File: config.mk
export PLATFORM = ihp-sg13g2
export DESIGN_NAME = rx_uart
export DESIGN_NICKNAME = d
export VERILOG_FILES = /design/src/rtl/uart_pkg.sv /design/src/rtl/rx_sync.sv /design/src/rtl/rx_uart.sv
export SDC_FILE = /design/constraint.sdc
export NUM_CORES = 1
export LEC_CHECK = 0
export ABC_CLOCK_PERIOD_IN_PS = 1700
export BUFFER_PORTS_ARGS = -buffer_cell sg13g2_buf_2
export CAP_MARGIN = 20
export CORE_MARGIN = 24
export CORE_UTILIZATION = 35
export CTS_CLUSTER_SIZE = 5
export DETAILED_ROUTE_END_ITERATION = 7
export GPL_ROUTABILITY_DRIVEN = 0
export GPL_TIMING_DRIVEN = 0
export SYNTH_ARGS = -nofsm -noshare
export SYNTH_HDL_FRONTEND = slang
export SYNTH_HIERARCHICAL = 1
export SYNTH_SLANG_ARGS = --single-unit
File: constraint.sdc
create_clock -name clk_i -period 1.7 [get_ports clk_i]
set_clock_uncertainty 0.15 [all_clocks]
set_input_delay 0.085 -clock clk_i [delete_from_list [all_inputs] [get_ports clk_i]]
set_output_delay 0.085 -clock clk_i [all_outputs]
set_load 0.1 [all_outputs]
File: src/rtl/uart_pkg.sv
// Shared UART definitions: frame shape, default bit timing and receiver FSM states.
// Used by both ends of the link so transmitter and receiver agree on framing.
package uart_pkg;

    localparam int UART_DATA_BITS    = 8;
    localparam int UART_FRAME_BITS   = 11;
    localparam int UART_PARITY_EVEN  = 1;
    localparam int UART_CLKS_PER_BIT = 16;

    typedef enum logic [2:0] {
        RX_IDLE,
        RX_START,
        RX_DATA,
        RX_PARITY,
        RX_STOP,
        RX_WAIT_HIGH
    } rx_state_t;

    // Parity bit a correct transmitter would append to this data byte.
    function automatic logic parity_bit(input logic [UART_DATA_BITS-1:0] data);
        return (UART_PARITY_EVEN != 0) ? ^data : ~^data;
    endfunction

endpackage

File: src/rtl/rx_sync.sv
// Two-flop synchronizer for asynchronous inputs, with a caller-chosen reset value
// so idle-high lines come out of reset without a false edge.
module rx_sync #(
    parameter int WIDTH = 1
) (
    input  logic             clk_i,
    input  logic             rst_i,
    input  logic [WIDTH-1:0] rst_val,
    input  logic [WIDTH-1:0] din,
    output logic [WIDTH-1:0] dout
);

    logic [WIDTH-1:0] meta;

    always_ff @(posedge clk_i) begin
        if (rst_i) begin
            meta <= rst_val;
            dout <= rst_val;
        end else begin
            meta <= din;
            dout <= meta;
        end
    end

endmodule

File: src/rtl/rx_uart.sv
// UART receiver: 2-FF synchronized line, mid-bit sampling, 8E1 deframing with status.
// Parity checking is enabled by defining RX_UART_PARITY_CHECK_EN; otherwise parity_err_o stays 0.
module rx_uart #(
    parameter int CLKS_PER_BIT = uart_pkg::UART_CLKS_PER_BIT
) (
    input  logic       clk_i,
    input  logic       rst_i,
    input  logic       dato_serie_i,
    output logic [7:0] dato_rx_o,
    output logic       valid_o,
    output logic       parity_err_o,
    output logic       frame_err_o,
    output logic       busy_o
);

    import uart_pkg::*;

    localparam int CNT_W = $clog2(CLKS_PER_BIT);
    localparam int IDX_W = $clog2(UART_DATA_BITS);
    localparam logic [CNT_W-1:0] CNT_LAST = CNT_W'(CLKS_PER_BIT - 1);
    localparam logic [CNT_W-1:0] CNT_HALF = CNT_W'(CLKS_PER_BIT / 2 - 1);
    localparam logic [IDX_W-1:0] IDX_LAST = IDX_W'(UART_DATA_BITS - 1);

`ifdef RX_UART_PARITY_CHECK_EN
    localparam logic PARITY_CHECK = 1'b1;
`else
    localparam logic PARITY_CHECK = 1'b0;
`endif

    logic                      rx_s;
    rx_state_t                 state;
    logic [CNT_W-1:0]          cnt;
    logic [IDX_W-1:0]          idx;
    logic [UART_DATA_BITS-1:0] shreg;
    logic                      perr;
    logic                      bit_tick;

    rx_sync #(
        .WIDTH(1)
    ) u_sync (
        .clk_i  (clk_i),
        .rst_i  (rst_i),
        .rst_val(1'b1),
        .din    (dato_serie_i),
        .dout   (rx_s)
    );

    // After the half-bit start alignment, every full bit period lands mid-bit.
    assign bit_tick = (cnt == CNT_LAST);
    assign busy_o   = (state != RX_IDLE);

    always_ff @(posedge clk_i) begin
        if (rst_i) begin
            state        <= RX_IDLE;
            cnt          <= '0;
            idx          <= '0;
            shreg        <= '0;
            perr         <= 1'b0;
            dato_rx_o    <= 8'h00;
            valid_o      <= 1'b0;
            parity_err_o <= 1'b0;
            frame_err_o  <= 1'b0;
        end else begin
            valid_o <= 1'b0;
            case (state)
                RX_IDLE: begin
                    cnt <= '0;
                    if (!rx_s) state <= RX_START;
                end
                RX_START: begin
                    if (cnt == CNT_HALF) begin
                        cnt <= '0;
                        idx <= '0;
                        state <= rx_s ? RX_IDLE : RX_DATA;
                    end else begin
                        cnt <= cnt + 1'b1;
                    end
                end
                RX_DATA: begin
                    if (bit_tick) begin
                        cnt   <= '0;
                        shreg <= {rx_s, shreg[UART_DATA_BITS-1:1]};
                        idx   <= idx + 1'b1;
                        if (idx == IDX_LAST) state <= RX_PARITY;
                    end else begin
                        cnt <= cnt + 1'b1;
                    end
                end
                RX_PARITY: begin
                    if (bit_tick) begin
                        cnt   <= '0;
                        perr  <= PARITY_CHECK & (rx_s ^ parity_bit(shreg));
                        state <= RX_STOP;
                    end else begin
                        cnt <= cnt + 1'b1;
                    end
                end
                RX_STOP: begin
                    if (bit_tick) begin
                        cnt          <= '0;
                        dato_rx_o    <= shreg;
                        parity_err_o <= perr;
                        frame_err_o  <= ~rx_s;
                        valid_o      <= 1'b1;
                        state        <= rx_s ? RX_IDLE : RX_WAIT_HIGH;
                    end else begin
                        cnt <= cnt + 1'b1;
                    end
                end
                // A break holds the line low; wait for it to rise so it is not seen as a new start.
                RX_WAIT_HIGH: begin
                    cnt <= '0;
                    if (rx_s) state <= RX_IDLE;
                end
                default: state <= RX_IDLE;
            endcase
        end
    end

endmodule

Yosys cells after proc, flatten, opt, wreduce, memory -nomap -nowiden
Cells that the tools add are included.
{ "word_totals": {"inputBits": 3, "wordCells": 56, "out_inout_bits": 12, "register_bits": 30} }
{ "op_classes": {"n_bitwise": 2, "n_eq_ne": 15, "n_reduce_logical": 11, "mux": 17, "addsub": 2} }
{ "op_table": {"columns": ["operator", "count"], "rows": [
  ["$mux 3", 10],
  ["$pmux 3 s6", 1],
  ["$ne 2x2->1 const B", 6],
  ["$pmux 4 s3", 1],
  ["$eq 3x3->1 const B", 3],
  ["$mux 4", 2],
  ["$reduce_and 7->1", 1],
  ["$eq 3x2->1 const B", 2],
  ["$pmux 3 s2", 1],
  ["$reduce_bool 3->1", 2],
  ["$add 4x1->4 const B", 1],
  ["$eq 4x3->1 const B", 1],
  ["$eq 4x4->1 const B", 1],
  ["$reduce_and 2->1", 2],
  ["$reduce_or 2->1", 2],
  ["$add 3x1->3 const B", 1],
  ["$eq 3x1->1 const B", 1],
  ["$logic_not 3->1", 1],
  ["$reduce_and 3->1", 1],
  ["$reduce_or 3->1", 1],
  ["$mux 2", 1],
  ["$ne 2x1->1 const B", 1],
  ["$not 1->1", 2],
  ["$reduce_bool 2->1", 1],
  ["$mux 1", 1]
]} }

Longest topological paths before layout
Gate-level depths: netlist (run 1).
{ "logic_depth": {"ltp_word": 4, "ltp_mapped": 6, "mapped_depth_nobuf": 5} }

By module
Netlist (run 1), hierarchy kept.
{ "modules_own_cells": {"columns": ["module", "area_per_inst_um2", "cells_per_inst", "seq_area_each_um2", "n_inst"], "rows": [
  ["rx_uart", 2659.9, 172, 1371.7, 1],
  ["rx_sync", 141.5, 5, 98.0, 1]
]} }

Worst setup path after synthesis (run 1)
No wires, ideal clock.
{ "synth_path": {"kind": "register to register", "startpoint": "reg cnt[2]", "endpoint": "reg idx[2]", "t_arrival_ns": 0.887, "slack_ns": 0.537, "path_buffers": 0, "path_stages_with_launch": 6, "required_time_ns": 1.424, "cell_sequence": "dfrbpq_1 > and3_2 > nand2_2 > nor3_2 > nand3b_1 > a21oi_1"} }
{ "synth_via": {"elab_chain_len": 3, "elab_cells_between_ends": 5} }
{ "synth_rtl": {"columns": ["element", "line_no", "rtl"], "rows": [
  ["from (decl)", "rx_uart.sv:32", "logic [CNT_W-1:0] cnt;"],
  ["from (signal assigned)", "rx_uart.sv:76", "cnt <= cnt + 1'b1;"],
  ["from (signal assigned)", "rx_uart.sv:86", "cnt <= cnt + 1'b1;"],
  ["from (signal assigned)", "rx_uart.sv:95", "cnt <= cnt + 1'b1;"],
  ["$eq 4x3->1 / $eq 4x4->1 (equally long branches)", "rx_uart.sv:71, rx_uart.sv:49", null],
  ["$ne 2x2->1 (no source line)", null, null],
  ["$reduce_and 3->1 (no source line) *", null, null],
  ["to (signal assigned)", "rx_uart.sv:83", "idx <= idx + 1'b1;"],
  ["to (decl)", "rx_uart.sv:33", "logic [IDX_W-1:0] idx;"]
]} }
Every way passes the cells marked *; elsewhere a longest branch is shown, timed or not.
A chain may end at the register's enable or synchronous reset.

Worst setup path after layout (run 1)
{ "layout_path": {"startpoint": "reg state[0]", "endpoint": "reg idx[1]"} }
{ "layout_via": {"elab_chain_len": 3, "elab_cells_between_ends": 7} }
{ "layout_rtl": {"columns": ["element", "line_no", "rtl"], "rows": [
  ["from (decl)", "rx_uart.sv:31", "rx_state_t state;"],
  ["from (signal assigned)", "rx_uart.sv:74", "state <= rx_s ? RX_IDLE : RX_DATA;"],
  ["from (signal assigned)", "rx_uart.sv:105", "state <= rx_s ? RX_IDLE : RX_WAIT_HIGH;"],
  ["$eq 3x1->1 / $eq 3x2->1 (equally long branches)", "rx_uart.sv:65", "case (state)"],
  ["$ne 2x2->1 (no source line) / $reduce_bool 2->1 (equally long branches)", null, null],
  ["$reduce_and 3->1 (no source line)", null, null]
]} }
Parallel ways exist; a longest one is shown, timed or not.

==> impl_metrics.toml, run 1 <==
[outcome]
status = "complete, no violations"

[placed_design]
place_hpwl_mm = 3.517
dp_slack_ns = 0.2101
placed_cell_area_um2 = 3210
dp.cells = 230
port-buffer-count = 13

[setup_path]
ff2ff_setup_slack_ns = 0.20
required_ns = 1.64
r2r_start = "state[0]"
critical_path.max_fanout = 8
arrival_ns = 1.45
rr_worst_depth = 8
path_class = "reg2reg"
cp-endpoint = "idx[1]"
rr_endpoint = "idx[1]"
startpoint = "state[0]"
start_kind = "flop"
end_kind = "flop"

[cts]
cts_tree = "built"
root_buffer = "buf_4"
clock_sinks = 30
cts_resized = 0
clockBufferDepth = 2
numCtsBuffers = 9
clock_latency_ns = 0.22
htreeDepth = 3
clk_pin_slew_ns = 0.04

[synthesis]
synthCells = 177
synth_area_um2 = 2801
synth_seq_cells = 30
synth.area.mux_share = 0.02591
ys.warnings.count = 4
yosysSeqAreaShare = 0.5246
synth_ff_type = "dfrbpq_1"
yosys.area_share.xor_xnor = 0
synth_comb_area_leader = "simple AND/OR/NAND/NOR gates"
synth_compound_area_frac = 0.1509
synthSimpleGateAreaFrac = 0.2442
ys_types = 28
syn_area_per_cell_um2 = 15.83

[floorplan]
start_util = 0.3609
die_w_um = 137.5
core.rowCount = 23
tap-cell-count = 0
fp.dieArea_um2 = 18900
die_h_um = 137.5
num_io_pins = 15
coreArea_um2 = 7762

[finish]
finalInstanceArea_um2 = 3400
filler_cell_count = 495
layout_common_cells = "nand2_1, tiehi, dfrbpq_1"
n_antenna_cell = 0
layout-drive-gt1-share = 0.1311
layout_commonest_cell = "nand2_1"
nNetsFinal = 247
seqCellArea_um2 = 1470
area_growth_pct = 21.37
multi_input_area_um2 = 1179
fin_cells = 244

[sta]
relSlewSlack = 0.8835
setup_viol = 0
period_minus_slack_ns = 1.502
fmax_mhz = 665.8
rsz0062_at_grt = "false"
slew_viol_final = 0
drv_fanout = 0
worst_pin_slew_ns = 0.2921
worst_slack_ns = 0.1980
tns_ns = 0
layout_worst_path_cycle_share = 0.8835
finalHoldViolCount = 0

[route]
wl_metal2_mm = 2.650
wl_mm = 4.743
ant_nets = 0
viasPerCell = 5.295
wl_metal4_um = 71
wire_per_inst_um = 19.44
wl_metal3_mm = 2.021
drtIter0Drc = 62
num_vias = 1292
drc = 0
firstDrtPassIters = 4

[grt]
grt_usage = 0.03583
grt-ovfl-total = 0
grt_max_degree = 9
grt_pass1_vias = 1281
antenna_found_initial = 0
grt_pass1_wl_mm = 7.538

[power_and_ir_drop]
power_density_nw_per_um2 = 506.3
p_leak_nw = 278.9
vdd_drop_max_mv = 1.680

[flow_run]
cap_violations = 0

[worst_hold_path]
hp-class = "reg2reg"
[through the flow]
stage	hold WS [ns]	util	power [mW]
2_1_floorplan	0.06615	-	1.291
3_3_place_gp	0.1268	0.4042	1.350
3_5_place_dp	0.1304	0.4135	1.363
4_1_cts	0.1506	0.4381	1.734
5_1_grt	0.1636	0.4381	1.802
6_report	0.1472	0.4381	1.722
[cell type report]
cell class / count / area share
clock buffers: 9 / 0.03842
flip-flops and latches: 30 / 0.4322
tie cells: 33 / 0.07044
plain buffers: 10 / 0.03042
inverters: 5 / 0.008004
multi-input cells: 129 / 0.3469
clock inverters: 2 / 0.003202
repair buffers: 26 / 0.07044
[registers in the layout, summed over array words and instances, names as in the netlist]
signal / cells
dato_rx_o: 8
shreg: 8
cnt: 4
idx: 3
state: 3
frame_err_o: 1
u_sync/dout: 1
u_sync/meta: 1
valid_o: 1
[repair_timing]
action,4_1_cts,5_1_grt
endpoints found under the hold margin,3,0
setup buffers,0,0
hold buffers,3,0
[synthesized netlist by cell type, types with 2 or more instances]
master    count  area share
and2_1        3      0.0097
nand2_2       2      0.0078
mux2_1        4       0.026
nand3_1       6       0.019
nor2_1        8       0.021
buf_1         5       0.013
buf_4         4       0.021
a21oi_1      29       0.094
nand2_1      35       0.091
nand2b_1      3      0.0097
nor2b_1       3      0.0097
inv_1         5      0.0097
nor3_1        7       0.023
nand3b_1      5       0.023
tiehi         2      0.0052
dfrbpq_1     30        0.52
o21ai_1      15       0.049
[per-layer routing]
metal / track usage / vias to the layer above / share of wire
Metal2: 0.09067 / 546 / 0.56
Metal1: - / 727 / -
Metal5: 0 / - / 0
Metal3: 0.05659 / 19 / 0.43
Metal4: 0 / 0 / 0.015
[critical path, cell delays in order, from the launching register on]
cell,delay [ns]
dfrbpq_1,0.18
buf_4,0.08
buf_1,0.13
buf_4,0.11
buf_1,0.14
nor3_2,0.17
buf_1,0.21
nand3b_1,0.12
a21oi_1,0.09
[logic make-up after synthesis]
kind of cell,count (synthesis)
other,3
and+or+nand+nor,79
DFF,30
buffers and inverters,15
AOI/OAI and AO/OA,46
muxes,4
[power by group]
part	switching (mW)	internal (mW)
Combinational	0.204	0.143
Sequential	0.0186	0.993
Clock	0.167	0.196
[worst min-delay path by stage]
stage	from	end	slack, ns	cells past startpoint
6_report	dato_rx_o[3]	dato_rx_o[3]	0.15	2
5_1_grt	dato_rx_o[0]	dato_rx_o[0]	0.16	2
4_1_cts	dato_rx_o[6]	dato_rx_o[6]	0.15	2
3_5_place_dp	dato_serie_i	u_sync/meta	0.13	2
3_3_place_gp	dato_serie_i	u_sync/meta	0.13	2
2_1_floorplan	dato_serie_i	u_sync/meta	0.07	1
Power figures use the tool's default switching activity.
==> run 2: changes to the inputs <==
Settings changed: ABC_CLOCK_PERIOD_IN_PS 1700 to 1400.
Clock period 1.7 ns to 1.4 ns, I/O delays scaled along.
==> run 2 against run 1 <==
Net effect: worst setup slack got worse by 0.10 ns; non-clock buffer count up 1; power is 22% higher; register-to-register slack got worse by 0.10 ns; count of clock-buffer cells in the layout stayed put; clock power increased by 21%; routed wire length up 1.0%; largest cell class unchanged.
==> impl_metrics.toml, run 2 (synthesized netlist as in run 1, its figures left out) <==
[power_and_ir_drop]
switchingPower_mw = 0.4780
switching_share = 0.2267
pwr-share-seq = 0.584
p_leak_nw = 277.6
p_int_mw = 1.630
combinationalPowerShare = 0.207
vdd_drop_max_mv = 2.766
clockPowerShare = 0.209
power_density_nw_per_um2 = 613.8

[setup_path]
end_kind = "flop"
rr_worst_depth = 5
ff2ff_setup_slack_ns = 0.1
critical_path.max_fanout = 6
rr_endpoint = "state[0]"
required_ns = 1.36
start_kind = "flop"
arrival_ns = 1.26
path_class = "reg2reg"
r2r_start = "cnt[0]"

[floorplan]
core.rowCount = 23
fp.dieArea_um2 = 18900
die_w_um = 137.5
start_util = 0.3609
num_io_pins = 15
tap-cell-count = 0
die_h_um = 137.5
coreArea_um2 = 7762

[cts]
root_buffer = "buf_4"
cts_tree = "built"
clock_latency_ns = 0.22
clockBufferDepth = 2
clk_pin_slew_ns = 0.04
htreeDepth = 3
clock_sinks = 30
numCtsBuffers = 9

[sta]
finalHoldViolCount = 0
rsz0062_at_grt = "false"
drv_fanout = 0
tns_ns = 0
fmax_mhz = 766.5
relSlewSlack = 0.9135
period_minus_slack_ns = 1.305
layout_worst_path_cycle_share = 0.9319
worst_pin_slew_ns = 0.2169
slew_viol_final = 0
worst_slack_ns = 0.09532
setup_viol = 0
hold_slack_ns = 0.1474

[finish]
nNetsFinal = 248
seqCellArea_um2 = 1471
layout-drive-gt1-share = 0.1673
layout_commonest_cell = "nand2_1"
layout_common_cells = "nand2_1, tiehi, a21oi_1, dfrbpq_1, buf_2"
fin_util = 0.4425
filler_cell_count = 493
reg_top3 = "dato_rx_o (8), shreg (8), cnt (4)"
n_antenna_cell = 0
area_growth_pct = 22.60
fin_cells = 245
multi_input_area_um2 = 1190

[grt]
grt_max_degree = 9
grt-ovfl-total = 0
grt_pass1_vias = 1281
grt_usage = 0.03583
grt_pass1_wl_mm = 7.538
antenna_found_initial = 0

[route]
num_vias = 1302
viasPerCell = 5.314
ant_nets = 0
firstDrtPassIters = 4
wl_mm = 4.792
drc = 0
wire_per_inst_um = 19.56
drtIter0Drc = 65

[worst_hold_path]
worstHoldStart = "dato_rx_o[0]"
worstHoldEndpoint = "dato_rx_o[0]"
hp-class = "reg2reg"
hold_depth = 2

[placed_design]
dp.cells = 230
port-buffer-count = 13
place_hpwl_mm = 3.517
dp_slack_ns = -0.08993

[outcome]
status = "complete, no violations"

[flow_run]
cap_violations = 0
[run 2: cell count changes in the layout (fill, tap and decap cells not counted), sizes merged]
cell	change
buf	+1
[run 2: what timing repair did]
| action | CTS | global route |
|---|---|---|
| pin swaps | 1 | 1 |
| hold buffers | 3 | 0 |
| setup buffers | 1 | 0 |
| endpoints found under the setup margin | 8 | 15 |
| gates resized for setup | 3 | 7 |
| endpoints found under the hold margin | 3 | 0 |
[run 2: layer usage]
metal   global-route usage  routed length, um
Metal5                   0                  0
Metal4                   0                 61
Metal3             0.05659               2052
Metal2             0.09067               2678
[run 2: stage by stage]
stage	power, mW	area (um2)
detailed placement	1.654	3210
CTS	2.108	3417
floorplan	1.567	3019
global route	2.201	3435
finish	2.108	3435
global placement	1.640	3137
[run 2: worst max-delay path by stage]
stage / cells past startpoint / endpoint / startpoint / slack [ns]
finish: 5 / state[0] / cnt[0] / 0.1
global route: 7 / idx[0] / cnt[0] / 0.006
CTS: 8 / idx[1] / state[0] / 0.05
detailed placement: 8 / idx[1] / state[0] / -0.09
global placement: 5 / idx[1] / cnt[0] / 0.04
floorplan: 5 / idx[2] / cnt[2] / 0.24
[run 2: critical path, stage by stage (launching register included)]
cell and delay (ns):
dfrbpq_1 0.24, and3_2 0.21, nand2_2 0.10, o21ai_1 0.15, nand3_1 0.17, mux2_1 0.17
[run 2: final cells by class]
cell class	count	area share
inverter	5	0.007924
tie	33	0.06973
clock buffer	9	0.03803
sequential	30	0.4284
multi-input combinational	129	0.3465
timing repair buffer	27	0.07607
clock inverter	2	0.003170
buffer	10	0.03011
[run 2: power by group through the flow]
| stage | combinational, mW | clock, mW | sequential (mW) |
|---|---|---|---|
| detailed placement | 0.413 | 0 | 1.24 |
| floorplan | 0.334 | 0 | 1.23 |
| global route | 0.474 | 0.494 | 1.23 |
| CTS | 0.422 | 0.457 | 1.23 |
| finish | 0.437 | 0.440 | 1.23 |
| global placement | 0.398 | 0 | 1.24 |
==> run 3: changes to the inputs <==
Settings changed: REMOVE_ABC_BUFFERS set to 1.
==> run 3 against run 2 <==
Net effect: the run now ends with hold timing unresolved; worst hold slack lost 0.15 ns; sequential share of layout area grew 0.13 points; routed wire length up 2.0%; cell area shrank 0.42%; highest routed layer unchanged.
==> impl_metrics.toml, run 3 (synthesized netlist as in run 1, its figures left out) <==
[outcome]
status = "finished, violations left"
violations = "hold timing"

[cts]
numCtsBuffers = 9
clock_sinks = 30
root_buffer = "buf_4"
clock_latency_ns = 0.22
clockBufferDepth = 2
clk_pin_slew_ns = 0.04
cts_tree = "built"
htreeDepth = 3

[floorplan]
fp.dieArea_um2 = 18900
core.rowCount = 23
start_util = 0.3609
die_w_um = 137.5
die_h_um = 137.5
coreArea_um2 = 7762
num_io_pins = 15
tap-cell-count = 0

[placed_design]
placed_cell_area_um2 = 3143
dp_slack_ns = -0.2609
place_hpwl_mm = 3.539
dp.cells = 225
port-buffer-count = 13

[sta]
drv_fanout = 0
worst_slack_ns = 0.05582
period_minus_slack_ns = 1.344
layout_worst_path_cycle_share = 0.9601
slew_viol_final = 0
worst_pin_slew_ns = 0.2190
rsz0062_at_grt = "true"
setup_viol = 0
relSlewSlack = 0.9127
tns_ns = 0
fmax_mhz = 743.9
hold_slack_ns = -0.003663
finalHoldViolCount = 1

[worst_hold_path]
hp-class = "in2reg"
worstHoldStart = "rst_i"
hold_depth = 3
worstHoldEndpoint = "dato_rx_o[0]"

[power_and_ir_drop]
combinationalPowerShare = 0.208
power_density_nw_per_um2 = 614.4
vdd_drop_max_mv = 4.000
p_leak_nw = 284.7
power.total_mw = 2.102
p_int_mw = 1.626
pwr-share-seq = 0.582
clockPowerShare = 0.210
switching_share = 0.2260
switchingPower_mw = 0.4749

[route]
drtIter0Drc = 92
ant_nets = 0
viasPerCell = 5.294
firstDrtPassIters = 4
wire_per_inst_um = 19.96
num_vias = 1297
drc = 0
wl_mm = 4.890

[setup_path]
path_class = "reg2reg"
arrival_ns = 1.28
ff2ff_setup_slack_ns = 0.06
r2r_start = "state[0]"
required_ns = 1.34
end_kind = "flop"
rr_endpoint = "dato_rx_o[7]"
rr_worst_depth = 9
start_kind = "flop"
critical_path.max_fanout = 8

[finish]
area_growth_pct = 22.09
n_antenna_cell = 0
fin_cells = 245
fin_util = 0.4406
finalInstanceArea_um2 = 3420
reg_top3 = "dato_rx_o (8), shreg (8), cnt (4)"
layout-drive-gt1-share = 0.1510
layout_commonest_cell = "nand2_1"
nNetsFinal = 248
layout_common_cells = "nand2_1, tiehi, dfrbpq_1"

[flow_run]
cap_violations = 0

[grt]
antenna_found_initial = 0
grt_pass1_vias = 1301
grt-ovfl-total = 0
grt_max_degree = 9
grt_pass1_wl_mm = 7.840
grt_usage = 0.03708
-- run 3: changes by cell type in the layout (fill, tap and decap cells not counted), sizes merged --
cell         previous run  this run
dlygate4sd3             3         1
buf                    43        45
-- run 3: cell type report --
cell class | count | area [um2]
inverter | 5 | 29.03
fill | 477 | 4342
timing repair buffer | 37 | 357.4
clock inverter | 2 | 10.89
clock buffer | 9 | 130.6
tie | 33 | 239.5
sequential | 30 | 1470
multi-input combinational | 129 | 1183
-- run 3: repair_timing --
action / in CTS / in global routing
hold buffers: 1 / 0
resized for setup: 5 / 8
endpoints found under the hold margin: 1 / 0
setup endpoints to repair: 19 / 20
setup buffers: 2 / 6
pin swaps: 2 / 4
gates cloned: 0 / 0
-- run 3: critical path: stages (launching register included) --
cell	delay, ns
dfrbpq_1	0.17
buf_1	0.11
buf_2	0.14
nor2_2	0.11
buf_2	0.12
nand2_1	0.08
nor2_2	0.09
buf_8	0.10
nand2_1	0.05
a21oi_1	0.08
-- run 3: how the worst max path moves through the flow --
stage | start | to | slack (ns) | cells past startpoint
5_1_grt | state[0] | idx[1] | -0.02 | 7
4_1_cts | state[0] | idx[1] | 0.02 | 7
3_5_place_dp | state[0] | frame_err_o | -0.26 | 8
2_1_floorplan | state[0] | frame_err_o | 0.10 | 5
6_report | state[0] | dato_rx_o[7] | 0.06 | 9
3_3_place_gp | state[0] | frame_err_o | -0.28 | 5
-- run 3: power by group through the flow --
| stage | sequential (mW) | clock (mW) | combinational (mW) |
|---|---|---|---|
| global placement | 1.28 | 0 | 0.310 |
| CTS | 1.22 | 0.460 | 0.390 |
| finish | 1.22 | 0.442 | 0.436 |
| detailed placement | 1.24 | 0 | 0.383 |
| floorplan | 1.26 | 0 | 0.261 |
| global route | 1.23 | 0.500 | 0.476 |
-- run 3: per-layer routing --
layer	part of all wire	global-route usage	up-vias	wire [um]
Metal5	0	0	-	0
Metal4	0.020	0	0	99
Metal1	-	-	732	-
Metal3	0.41	0.05568	24	2026
Metal2	0.57	0.09764	541	2765
